### src/rtl/uart_rx_param.sv
// uart_rx_param: parametrised UART receive engine with synchroniser, false-start rejection,
// parity/framing/overrun flags and a valid/ready output register. Optional: UART_RX_MAJORITY_VOTE_EN.
module uart_rx_param #(
    parameter int CLKS_PER_BIT = 434,
    parameter int DATA_BITS    = 8,
    parameter int PARITY       = 0,
    parameter int STOP_BITS    = 1,
    parameter int MSB_FIRST    = 0
) (
    input  logic                 clk,
    input  logic                 rst,
    input  logic                 rx_in,
    input  logic                 rx_enable,
    output logic [DATA_BITS-1:0] rx_data,
    output logic                 rx_valid,
    input  logic                 rx_ready,
    output logic                 parity_err,
    output logic                 frame_err,
    output logic                 overrun,
    output logic                 busy
);
    localparam int BAUD_W = $clog2(CLKS_PER_BIT);
    localparam int CNT_W  = $clog2(DATA_BITS + 1);

    localparam logic [BAUD_W-1:0] HALF_M1   = BAUD_W'(CLKS_PER_BIT / 2 - 1);
    localparam logic [BAUD_W-1:0] FULL_M1   = BAUD_W'(CLKS_PER_BIT - 1);
    localparam logic [CNT_W-1:0]  LAST_DATA = CNT_W'(DATA_BITS - 1);
    localparam logic [CNT_W-1:0]  LAST_STOP = CNT_W'(STOP_BITS - 1);
    localparam logic              PAR_ODD   = (PARITY == 1);
    localparam logic              PAR_EN    = (PARITY != 0);

    typedef enum logic [2:0] {
        S_IDLE,
        S_START,
        S_DATA,
        S_PARITY,
        S_STOP
    } state_t;

    state_t               state_q, state_d;
    logic [BAUD_W-1:0]    baud_q, baud_d;
    logic [CNT_W-1:0]     bit_q, bit_d;
    logic                 par_acc_q, par_acc_d;
    logic                 ferr_q, ferr_d;
    logic                 sync1_q, sync2_q, prev_q;
    logic [DATA_BITS-1:0] shift_q;
    logic                 shift_en;
    logic                 frame_done;
    logic                 sample;
    logic                 start_edge;
    logic                 par_err_next;

    logic [DATA_BITS-1:0] rx_data_q;
    logic                 rx_valid_q;
    logic                 parity_err_q;
    logic                 frame_err_q;
    logic                 overrun_q;

`ifdef UART_RX_MAJORITY_VOTE_EN
    function automatic logic maj3(input logic a, input logic b, input logic c);
        return (a & b) | (a & c) | (b & c);
    endfunction

    // prev_q / sync2_q / sync1_q are the line at target-1, target and target+1 as seen
    // from the sample cycle, so the vote needs no extra latency.
    assign sample = maj3(prev_q, sync2_q, sync1_q);
`else
    assign sample = sync2_q;
`endif

    assign start_edge   = prev_q & ~sync2_q;
    assign par_err_next = PAR_EN & (par_acc_q != PAR_ODD);

    always_ff @(posedge clk or negedge rst) begin
        if (!rst) begin
            sync1_q <= 1'b1;
            sync2_q <= 1'b1;
            prev_q  <= 1'b1;
        end else begin
            sync1_q <= rx_in;
            sync2_q <= sync1_q;
            prev_q  <= sync2_q;
        end
    end

    always_ff @(posedge clk or negedge rst) begin
        if (!rst) begin
            state_q   <= S_IDLE;
            baud_q    <= '0;
            bit_q     <= '0;
            par_acc_q <= 1'b0;
            ferr_q    <= 1'b0;
        end else begin
            state_q   <= state_d;
            baud_q    <= baud_d;
            bit_q     <= bit_d;
            par_acc_q <= par_acc_d;
            ferr_q    <= ferr_d;
        end
    end

    always_comb begin
        state_d    = state_q;
        baud_d     = baud_q + 1'b1;
        bit_d      = bit_q;
        par_acc_d  = par_acc_q;
        ferr_d     = ferr_q;
        shift_en   = 1'b0;
        frame_done = 1'b0;
        unique case (state_q)
            S_IDLE: begin
                baud_d    = '0;
                bit_d     = '0;
                par_acc_d = 1'b0;
                ferr_d    = 1'b0;
                if (rx_enable && start_edge) begin
                    state_d = S_START;
                end
            end
            S_START: begin
                if (baud_q == HALF_M1) begin
                    baud_d  = '0;
                    state_d = sample ? S_IDLE : S_DATA;
                end
            end
            S_DATA: begin
                if (baud_q == FULL_M1) begin
                    baud_d    = '0;
                    shift_en  = 1'b1;
                    par_acc_d = par_acc_q ^ sample;
                    if (bit_q == LAST_DATA) begin
                        bit_d   = '0;
                        state_d = PAR_EN ? S_PARITY : S_STOP;
                    end else begin
                        bit_d = bit_q + 1'b1;
                    end
                end
            end
            S_PARITY: begin
                if (baud_q == FULL_M1) begin
                    baud_d    = '0;
                    par_acc_d = par_acc_q ^ sample;
                    state_d   = S_STOP;
                end
            end
            S_STOP: begin
                if (baud_q == FULL_M1) begin
                    baud_d = '0;
                    ferr_d = ferr_q | ~sample;
                    // Leaving at mid-stop lets a start bit right after the stop bit be caught.
                    if (bit_q == LAST_STOP) begin
                        frame_done = 1'b1;
                        state_d    = S_IDLE;
                    end else begin
                        bit_d = bit_q + 1'b1;
                    end
                end
            end
            default: state_d = S_IDLE;
        endcase
        if (state_q != S_IDLE && !rx_enable) begin
            state_d    = S_IDLE;
            baud_d     = '0;
            shift_en   = 1'b0;
            frame_done = 1'b0;
        end
    end

    // Shift register is fully overwritten before every use, so it carries no reset.
    always_ff @(posedge clk) begin
        if (shift_en) begin
            if (MSB_FIRST != 0) begin
                shift_q <= {shift_q[DATA_BITS-2:0], sample};
            end else begin
                shift_q <= {sample, shift_q[DATA_BITS-1:1]};
            end
        end
    end

    always_ff @(posedge clk or negedge rst) begin
        if (!rst) begin
            rx_data_q    <= '0;
            rx_valid_q   <= 1'b0;
            parity_err_q <= 1'b0;
            frame_err_q  <= 1'b0;
            overrun_q    <= 1'b0;
        end else if (frame_done) begin
            rx_data_q    <= shift_q;
            rx_valid_q   <= 1'b1;
            parity_err_q <= par_err_next;
            frame_err_q  <= ferr_d;
            overrun_q    <= rx_valid_q & ~rx_ready;
        end else if (rx_valid_q && rx_ready) begin
            rx_valid_q   <= 1'b0;
            parity_err_q <= 1'b0;
            frame_err_q  <= 1'b0;
            overrun_q    <= 1'b0;
        end
    end

    assign rx_data    = rx_data_q;
    assign rx_valid   = rx_valid_q;
    assign parity_err = parity_err_q;
    assign frame_err  = frame_err_q;
    assign overrun    = overrun_q;
    assign busy       = (state_q != S_IDLE);

endmodule

### config.mk
export PLATFORM = asap7
export DESIGN_NAME = uart_rx_param
export DESIGN_NICKNAME = d
export VERILOG_FILES = /design/src/rtl/uart_rx_param.sv
export SDC_FILE = /design/constraint.sdc
export NUM_CORES = 1
export LEC_CHECK = 0
export BUFFER_PORTS_ARGS = -buffer_cell BUFx4_ASAP7_75t_R
export CAP_MARGIN = 20
export CORE_MARGIN = 2
export CORE_UTILIZATION = 50
export CORNER = TC
export DETAILED_ROUTE_END_ITERATION = 16
export GPL_TIMING_DRIVEN = 0
export PLACE_DENSITY = 0.72
export SLEW_MARGIN = 30
export SYNTH_ARGS = -nofsm -noshare
export SYNTH_HDL_FRONTEND = slang
export SYNTH_SLANG_ARGS = --single-unit
### constraint.sdc
# times in ps, capacitances in fF
create_clock -name clk -period 700 [get_ports clk]
set_clock_uncertainty 10 [all_clocks]
set_input_delay 35 -clock clk [delete_from_list [all_inputs] [get_ports clk]]
set_output_delay 35 -clock clk [all_outputs]
set_load 1 [all_outputs]
==> impl_metrics.csv, run 1 <==
group,metric,value,unit
die,dieArea,135,sq um
clock_network,clkTransAtPathRegs,37,ps
die,rows,27,
power_and_ir_drop,switching_share,35.4,%
yosys,ys_seq_elements,39,
clock_network,cts_setup_buffers,0,
route,route.detailed.drc,0,
power_and_ir_drop,power_leakage,27.7,nW
timing,tightest_slew,125,ps
yosys,yosys-top-cells-area,"DFFASRHQNx1 40%, DFFHQNx1 8.0%, NAND2x1 7.8%",
die,core_area,55.1,sq um
route,wl_m3,250,um
placement,portBuffers,15,
timing,max_slew_margin,60.8,%
route,dr.pass1.iters,2,
clock_network,cts.sinks,39,
clock_network,cts_hold_buf,9,
final_layout,layout-drive-gt1-share,31.3,%
timing,tns,0,ps
worst_setup_path,max_stage_delay,90,ps
final_layout,syn_to_final_growth,21.0,%
min_path,min_path_type,"primary input to flop",
yosys,yosysTopAreaCellShare,40.4,%
yosys,yosys.area.top_type,"DFFASRHQNx1",
timing,fmax,3210,MHz
worst_setup_path,crit_family,"simple AND/OR/NAND/NOR gates",
route,wl,489,um
clock_network,cts_made_buffers,5,
worst_setup_path,path_cells,"NAND2x1, OR5x1, AND4x1, OA31x2, AND3x1",
placement,dp_cells,302,
yosys,synthDistinctLibCells,32,
worst_setup_path,path_depth,5,
worst_setup_path,required,726,ps
die,die_w,11.6,um
power_and_ir_drop,total_power,0.151,mW
final_layout,fillers,294,
route,dr_total_vias,1950,
grt,grt_pass1_vias,1838,
yosys,seq_area_frac_synth,48.4,%
route,vias_per_cell,6.11,
grt,track_usage,4.65,%
final_layout,stdcell_count,319,
final_layout,fin_nets,269,
power_and_ir_drop,clockPowerShare,32.2,%
clock_network,cts.repair.resized,0,
timing,period_needed,312,ps
power_and_ir_drop,power_density,4310,nW/um^2
clock_network,cts_tree,"built",
route,top_layer,"M5",
worst_setup_path,worstSetupPathType,"flop to flop",
yosys,synthesis.instances,203,
worst_setup_path,cp.arrival,337,ps
final_layout,diodes,0,
timing,setup_viol,0,
power_and_ir_drop,peakVddDrop,1.44,mV
yosys,ys.flop_type,"DFFASRHQNx1",
timing,setup_slack,388,ps
run,cap_viol_max_count,0,
route,wl_m2,183,um
route,dr_wl_m4,45,um
power_and_ir_drop,combPwrFrac,33.3,%
timing,hold_viol_final,0,
yosys,yosysWarningCount,1,
worst_setup_path,crit_slowest_cell,"DFFASRHQNx1",
placement,post-place-ws,398,ps
power_and_ir_drop,switchingPower,0.0536,mW
timing,drv_slew,0,
grt,grt_pass1_wl,839,um
yosys,syn_area,29.1,sq um
worst_setup_path,path_max_fanout,9,
die,fp.dieH,11.6,um
worst_setup_path,critPathCaptureType,"flop",
power_and_ir_drop,intPower,0.0978,mW
yosys,syn_area_per_cell,0.143,sq um
worst_setup_path,ff2ff_path_depth,5,
route,wl_per_cell,1.53,um
placement,hpwl,357,um
route,antenna_left,0,
power_and_ir_drop,seq_power_share,34.5,%
grt,grt_overflow,0,
clock_network,clk_latency,54,ps
timing,rsz0062_at_grt,"false",
die,initial_core_util,52.8,%
grt,grt_max_degree,29,
timing,timing.final.crit_share,44.5,%
route,drt_iter0_markers,28,
clock_network,cts_max_level,2,
clock_network,cts_max_path_buffers,2,
worst_setup_path,crit_path_start_kind,"flop",
worst_setup_path,critPathBufInv,0,
run_status,status,"complete, no violations",
min_path,min_delay_path_depth,3,
yosys,async_flop_share,79.5,%
clock_network,root_buffer,"BUFx2",
die,io_pins,18,
placement,gp_congestion,0.517,
==> final cells by class <==
class / count / area, sq um / share of cell area (%)
Sequential cell: 39 / 14.1 / 40.0
Multi-Input combinational cell: 126 / 12.9 / 36.8
Timing Repair Buffer: 24 / 2.19 / 6.22
Tap cell: 54 / 1.57 / 4.48
Tie cell: 32 / 1.40 / 3.98
Inverter: 27 / 1.18 / 3.36
Clock buffer: 8 / 1.04 / 2.94
Buffer: 9 / 0.773 / 2.20
==> metal layers <==
metal  vias up  global-route usage (%)
M5           0                    1.18
M6           0                       0
M4          14                    1.91
M1         766                       -
M7           -                       0
M2        1059                    9.88
M3         111                    9.56
==> worst reg2reg max path: stages (launching register included) <==
cell         delay [ps]
DFFASRHQNx1          90
NAND2x1              32
OR5x1                28
AND4x1               48
OA31x2               53
AND3x1               33
==> flip-flops by register name, indices dropped and copies added (netlist names), 3 cells and up <==
signal / flops
baud_q: 9
bit_q: 4
rx_data: 8
shift_q: 8
state_q: 3
==> cells in the mapped netlist (2+ instances only) <==
library cell  instances
DFFHQNx1              8
OA21x2               12
AOI21x1               9
OR4x1                 3
AND4x1                4
NAND2x1              26
NOR2x1                3
INVx1                27
OR5x1                 7
BUFx2                 3
AO32x1                3
DFFASRHQNx1          31
BUFx3                 5
AND3x1               10
OR2x2                 7
OR3x1                 3
OAI21x1               6
AO21x1                5
NOR3x1                2
XOR2x2                2
AND2x2               16
==> logic make-up (layout without fill, tap and decap cells) <==
group	after synthesis	after routing	share of synthesized area (%)
compound gates	39	39	15.1
xor+xnor	3	3	1.71
buf+inv	36	68	6.72
flops	39	39	48.4
other cells	2	32	0.301
simple gates	84	84	27.7
==> layout by cell type, fill, tap and decap left out, types with 2 or more instances in the layout <==
cell type / count
OA21x2: 12
AO21x1: 5
DFFASRHQNx1: 31
OR5x1: 7
NAND2x1: 26
AOI21x1: 9
NOR2x1: 3
AND2x2: 16
BUFx2: 17
OR3x1: 3
BUFx4: 15
TIEHIx1: 31
OR4x1: 3
OAI21x1: 6
OR2x2: 7
AND3x1: 10
BUFx4f: 3
NOR3x1: 2
INVx1: 27
BUFx3: 5
XOR2x2: 2
AND4x1: 4
AO32x1: 3
DFFHQNx1: 8
==> path summary, 6_finish.rpt <==
path / start / to / slack (ps)
max reg2reg: baud_q[1] / baud_q[7] / 388
max: baud_q[1] / baud_q[7] / 388
max in group asynchronous: rst / state_q[2] / 583
min reg2reg: sync1_q / sample / 36
min: rx_in / sync1_q / 8
min in group asynchronous: rst / prev_q / 9
==> power by group through the flow <==
stage | Combinational (mW) | Clock [mW] | Sequential, mW
CTS | 0.0506 | 0.0492 | 0.0522
floorplan | 0.0412 | 0 | 0.0536
global placement | 0.0493 | 0 | 0.0539
global route | 0.0532 | 0.0513 | 0.0524
finish | 0.0505 | 0.0487 | 0.0523
detailed placement | 0.0495 | 0 | 0.0540
==> stage by stage <==
step | util [%] | hold WS, ps | area (sq um)
floorplan | - | -1.67 | 30.4
global placement | 60.8 | 37.1 | 33.5
detailed placement | 60.8 | 37.6 | 33.5
CTS | 63.8 | 6.03 | 35.2
global route | 63.8 | 4.51 | 35.2
finish | 63.8 | 8.11 | 35.2
Note: power is estimated with default switching activity, not from simulation.
==> run 2, diff against run 1 <==
--- a/config.mk
+++ b/config.mk
@@ -5,6 +5,7 @@
 export SDC_FILE = /design/constraint.sdc
 export NUM_CORES = 1
 export LEC_CHECK = 0
+export ABC_AREA = 1
 export BUFFER_PORTS_ARGS = -buffer_cell BUFx4_ASAP7_75t_R
 export CAP_MARGIN = 20
 export CORE_MARGIN = 2
==> constraint.sdc (replaced) <==
# times in ps, capacitances in fF
create_clock -name clk -period 295 [get_ports clk]
set_clock_uncertainty 10 [all_clocks]
set_input_delay 14.75 -clock clk [delete_from_list [all_inputs] [get_ports clk]]
set_output_delay 14.75 -clock clk [all_outputs]
set_load 1 [all_outputs]
==> impl_metrics.csv, run 2 <==
group,metric,value,unit
run_status,status,"complete, no violations",
timing,rsz0062_at_grt,"false",
route,vias_per_cell,5.37,
timing,period_needed,280,ps
die,fp.dieH,12.0,um
final_layout,syn_to_final_growth,19.9,%
worst_setup_path,path_max_fanout,6,
yosys,ys.flop_type,"DFFASRHQNx1",
timing,tightest_slew,138,ps
worst_setup_path,critPathBufInv,1,
yosys,async_flop_share,79.5,%
final_layout,mostFrequentLayoutCells,"47 x INVx1, 31 x DFFASRHQNx1, 31 x TIEHIx1, 29 x NOR2x1, 29 x OAI21x1",
route,route.detailed.drc,0,
worst_setup_path,crit_path_start_kind,"flop",
yosys,synthesis.instances,240,
power_and_ir_drop,power_leakage,27.1,nW
min_path,min_path_type,"primary input to asynchronous set/reset pin",
grt,busiest_layer,"M2",
route,wl,480,um
clock_network,clkTransAtPathRegs,39,ps
final_layout,largest_reg_flops,9,
die,die_w,12.0,um
grt,gr-usage-m2,9.80,%
final_layout,layout-drive-gt1-share,22.0,%
yosys,yosysMostFrequentCell,"INVx1",
worst_setup_path,rrSetupSlack,15,ps
yosys,yosys-top-cells-area,"DFFASRHQNx1 37%, OAI21x1 11%, NOR2x1 8.2%",
worst_setup_path,max_stage_delay,89,ps
clock_network,cts.sinks,39,
route,wl_per_cell,1.33,um
worst_setup_path,regToRegStartpoint,"state_q[1]",
grt,m3_usage,8.61,%
clock_network,cts_max_path_buffers,2,
yosys,yosysTopAreaCellShare,36.9,%
clock_network,cts_max_level,2,
yosys,syn_area_per_cell,0.133,sq um
run,cap_viol_max_count,0,
worst_setup_path,ff2ff_path_depth,7,
yosys,yosysWarningCount,1,
worst_setup_path,crit_slowest_cell,"DFFASRHQNx1",
yosys,yosys.area.top_type,"DFFASRHQNx1",
final_layout,fin_util,64.2,%
grt,grt_max_degree,32,
final_layout,fin_nets,310,
die,core_area,59.6,sq um
clock_network,root_buffer,"BUFx2",
worst_setup_path,cp.arrival,305,ps
timing,hold_viol_final,0,
worst_setup_path,path_cells,"AND3x1, OAI21x1, NAND2x1, NOR2x2, INVx1, OAI21x1, OAI21x1",
route,drt_iter0_markers,33,
timing,fmax,3570,MHz
final_layout,final_common_cell,"INVx1",
yosys,syn_area,31.9,sq um
yosys,ys_seq_elements,39,
grt,track_usage,4.34,%
placement,post-place-ws,-1.91,ps
timing,drv_slew,0,
timing,setup_slack,15.0,ps
clock_network,clk_latency,54,ps
placement,hpwl,356,um
route,antenna_left,0,
grt,grt_pass1_vias,1847,
grt,grt_util_m4,1.57,%
worst_setup_path,worstSetupPathType,"flop to flop",
die,io_pins,18,
yosys,seq_area_frac_synth,44.2,%
route,dr_total_vias,1938,
die,rows,28,
worst_setup_path,cpMostUsedCell,"OAI21x1",
yosys,synthDistinctLibCells,25,
die,initial_core_util,53.5,%
placement,portBuffers,16,
die,dieArea,144,sq um
timing,setup_viol,0,
route,dr.pass1.iters,3,
clock_network,cts_made_buffers,5,
worst_setup_path,crit_family,"simple AND/OR/NAND/NOR gates",
final_layout,diodes,0,
grt,grt_overflow,0,
worst_setup_path,worstReg2RegEnd,"state_q[2]",
power_and_ir_drop,total_power,0.471,mW
yosys,synth_common_cells,"47 x INVx1, 31 x DFFASRHQNx1, 30 x NOR2x1",
timing,max_slew_margin,56.9,%
worst_setup_path,required,320,ps
power_and_ir_drop,peakVddDrop,4.15,mV
clock_network,cts_tree,"built",
final_layout,largest-register,"baud_q",
timing,timing.final.crit_share,94.9,%
power_and_ir_drop,power_density,12300,nW/um^2
grt,grt_pass1_wl,841,um
placement,gp_congestion,0.550,
worst_setup_path,critPathCaptureType,"flop",
## run 2: area by class of cell
cell class / instances / area, sq um
fillers: 328 / 21.4
multi-input cells: 144 / 15.1
tie cells: 32 / 1.40
repair buffers: 28 / 2.61
flip-flops and latches: 39 / 14.1
plain buffers: 5 / 0.437
clock inverters: 1 / 0.102
clock buffers: 6 / 0.569
inverters: 50 / 2.27
well taps: 56 / 1.63
## run 2: per-layer routing
| layer | wire length (um) | part of all wire (%) |
|---|---|---|
| M7 | 0 | 0 |
| M6 | 0 | 0 |
| M5 | 7 | 1.5 |
| M4 | 23 | 4.8 |
| M3 | 244 | 51 |
| M2 | 204 | 43 |
## run 2: cells by family after synthesis
group	synth area share, %
AND/OR/NAND/NOR	27.6
XOR/XNOR	3.52
AO/OA/AOI/OAI	16.0
buffers and inverters	8.50
flip-flops	44.2
other	0.274
## run 2: what timing repair did
action,in CTS,in global routing
gates resized for setup,0,3
hold buffers,8,1
gates cloned,0,0
setup buffers,1,2
endpoints found under the setup margin,4,13
pin swaps,0,1
hold endpoints to repair,37,1
## run 2: how the worst max path moves through the flow
stage | start | end | cells after the start
floorplan | state_q[2] | state_q[0] | 8
global placement | state_q[2] | state_q[0] | 8
detailed placement | state_q[2] | state_q[0] | 8
CTS | state_q[1] | baud_q[7] | 7
global route | state_q[1] | state_q[2] | 7
finish | state_q[1] | state_q[2] | 7
## run 2: where the power goes
part | leakage [nW] | internal, mW | switching [mW]
Combinational | 19.6 | 0.0839 | 0.143
Clock | 0.776 | 0.0337 | 0.0533
Sequential | 6.71 | 0.134 | 0.0225
## run 2: worst register-to-register path, stage delays in order, from the launching register on
cell	delay, ps
DFFASRHQNx1	89
AND3x1	53
OAI21x1	19
NAND2x1	20
NOR2x2	20
INVx1	16
OAI21x1	18
OAI21x1	16
## run 2: through the flow
| step | hold slack (ps) | TNS (ps) | cell area [sq um] | cells |
|---|---|---|---|---|
| finish | 5.03 | 0 | 38.2 | 361 |
| global route | 7.01 | 0 | 38.2 | 361 |
| floorplan | -21.9 | 0 | 33.2 | 270 |
| CTS | 1.71 | 0 | 37.8 | 358 |
| detailed placement | 17.3 | -5.30 | 36.5 | 342 |
| global placement | 17.4 | -4.46 | 36.5 | 342 |
==> run 3, diff against run 2 <==
--- a/config.mk
+++ b/config.mk
@@ -13,7 +13,7 @@
 export CORNER = TC
 export DETAILED_ROUTE_END_ITERATION = 16
 export GPL_TIMING_DRIVEN = 0
-export PLACE_DENSITY = 0.72
+export PLACE_DENSITY = 0.75
 export SLEW_MARGIN = 30
 export SYNTH_ARGS = -nofsm -noshare
 export SYNTH_HDL_FRONTEND = slang
==> constraint.sdc (replaced) <==
# times in ps, capacitances in fF
create_clock -name clk -period 250 [get_ports clk]
set_clock_uncertainty 10 [all_clocks]
set_input_delay 12.5 -clock clk [delete_from_list [all_inputs] [get_ports clk]]
set_output_delay 12.5 -clock clk [all_outputs]
set_load 1 [all_outputs]
==> impl_metrics.csv, run 3 (synthesis gave the netlist of run 2 again) <==
group,metric,value,unit
run_status,status,"complete, but fails checks",
run_status,violations,"negative setup slack",
timing,timing.final.crit_share,107,%
timing,fmax,3740,MHz
worst_setup_path,cp.arrival,294,ps
clock_network,cts_max_level,2,
timing,tightest_slew,142,ps
worst_setup_path,worstSetupPathType,"flop to flop",
worst_setup_path,path_max_fanout,5,
min_path,min_path_type,"primary input to asynchronous set/reset pin",
timing,setup_slack,-17.6,ps
run,cap_viol_max_count,0,
die,dieArea,144,sq um
power_and_ir_drop,power_density,16000,nW/um^2
grt,track_usage,5.01,%
worst_setup_path,crit_path_start_kind,"flop",
final_layout,mostFrequentLayoutCells,"43 x INVx1, 31 x DFFASRHQNx1, 31 x TIEHIx1, 29 x OAI21x1, 29 x BUFx3",
final_layout,fin_nets,346,
die,io_pins,18,
grt,grt_pass1_wl,988,um
timing,drv_slew,0,
clock_network,cts_max_path_buffers,2,
route,dr.pass1.iters,3,
grt,grt_max_degree,32,
clock_network,clk_latency,55,ps
power_and_ir_drop,total_power,0.720,mW
worst_setup_path,cpMostUsedCell,"OAI21x1",
route,antenna_left,0,
final_layout,fin_util,75.5,%
final_layout,stdcell_count,398,
final_layout,fillers,301,
clock_network,cts_tree,"built",
timing,rsz0062_at_grt,"true",
worst_setup_path,crit_slowest_cell,"DFFASRHQNx1",
grt,grt_pass1_vias,2167,
worst_setup_path,required,276,ps
placement,hpwl,366,um
power_and_ir_drop,power_leakage,40.4,nW
final_layout,largest_reg_flops,9,
worst_setup_path,critPathCaptureType,"flop",
route,drt_iter0_markers,52,
timing,setup_viol,34,
grt,grt_overflow,0,
die,die_w,12.0,um
worst_setup_path,max_stage_delay,77,ps
route,wl_per_cell,1.46,um
route,wl,580,um
route,dr_total_vias,2211,
worst_setup_path,path_cells,"BUFx3, NAND2x2, INVx2, NAND3x1, OAI21x1, NAND2x1, OAI21x1, BUFx6f, NOR2x1",
final_layout,largest-register,"baud_q",
final_layout,syn_to_final_growth,41.2,%
timing,period_needed,268,ps
die,initial_core_util,53.5,%
route,route.detailed.drc,0,
die,fp.dieH,12.0,um
route,vias_per_cell,5.56,
placement,dp_cells,342,
clock_network,root_buffer,"BUFx2",
clock_network,clkTransAtPathRegs,40,ps
die,core_area,59.6,sq um
clock_network,cts_made_buffers,5,
clock_network,cts.sinks,39,
final_layout,final_common_cell,"INVx1",
final_layout,diodes,0,
placement,gp_congestion,0.546,
placement,portBuffers,16,
timing,hold_viol_final,0,
die,rows,28,
power_and_ir_drop,peakVddDrop,4.83,mV
timing,max_slew_margin,55.7,%
final_layout,layout-drive-gt1-share,39.5,%
## run 3: cell count changes in the layout (fill, tap and decap cells not counted), sizes merged
cell and delta:
BUF +37
## run 3: layer usage
layer,vias to the layer above,global-route usage (%),wire length [um]
M3,71,10.9,319
M6,0,0,0
M5,0,1.08,10
M7,-,0,0
M1,898,-,-
M4,14,1.27,29
M2,1228,10.8,220
## run 3: final timing paths
path                            slack [ps]       start  cells past startpoint          to
worst min-delay path                     3         rst                      3  rx_data[6]
worst max register to register         -18   baud_q[1]                      9   baud_q[2]
worst max-delay path                   -18   baud_q[1]                      9   baud_q[2]
worst min register to register          34  shift_q[4]                      1  shift_q[3]
max in group asynchronous              162         rst                      3     sync1_q
min in group clk                        11    rx_ready                      5    rx_valid
## run 3: repair_timing
item / 4_1_cts / 5_1_grt
hold buffers: 9 / 0
pin swaps: 16 / 21
endpoints found under the setup margin: 36 / 36
gates cloned: 1 / 1
setup buffers: 30 / 7
gates resized for setup: 25 / 23
hold endpoints to repair: 38 / 0
## run 3: final cells by class
cell class	instances	area, sq um	area share [%]
Tap cell	56	1.63	3.63
Buffer	5	0.714	1.59
Inverter	50	2.36	5.25
Clock buffer	7	0.977	2.17
Tie cell	32	1.40	3.11
Multi-Input combinational cell	144	17.0	37.8
Sequential cell	39	14.1	31.3
Clock inverter	1	0.102	0.227
Timing Repair Buffer	64	6.74	15.0
## run 3: critical path, delay by kind of cell (launching register included)
| family | cells | cell delay, ps |
|---|---|---|
| compound gates | 2 | 30 |
| simple gates | 4 | 59 |
| flops | 1 | 77 |
| buf+inv | 3 | 69 |
## run 3: where the power goes
group | internal [mW] | leakage (nW) | switching (mW)
logic | 0.183 | 32.3 | 0.221
registers | 0.158 | 6.71 | 0.0145
clock network | 0.0759 | 1.42 | 0.0668
## run 3: stage by stage
step / hold slack [ps] / setup slack [ps] / setup TNS (ps) / cell area, sq um
after global routing: 4.70 / -26.0 / -657 / 45.0
after detailed placement: 15.2 / -35.9 / -731 / 37.1
after floorplan: -24.2 / -16.2 / -233 / 33.8
final: 2.51 / -17.6 / -347 / 45.0
after global placement: 15.1 / -37.1 / -740 / 37.1
after CTS: 4.77 / -15.1 / -275 / 43.1
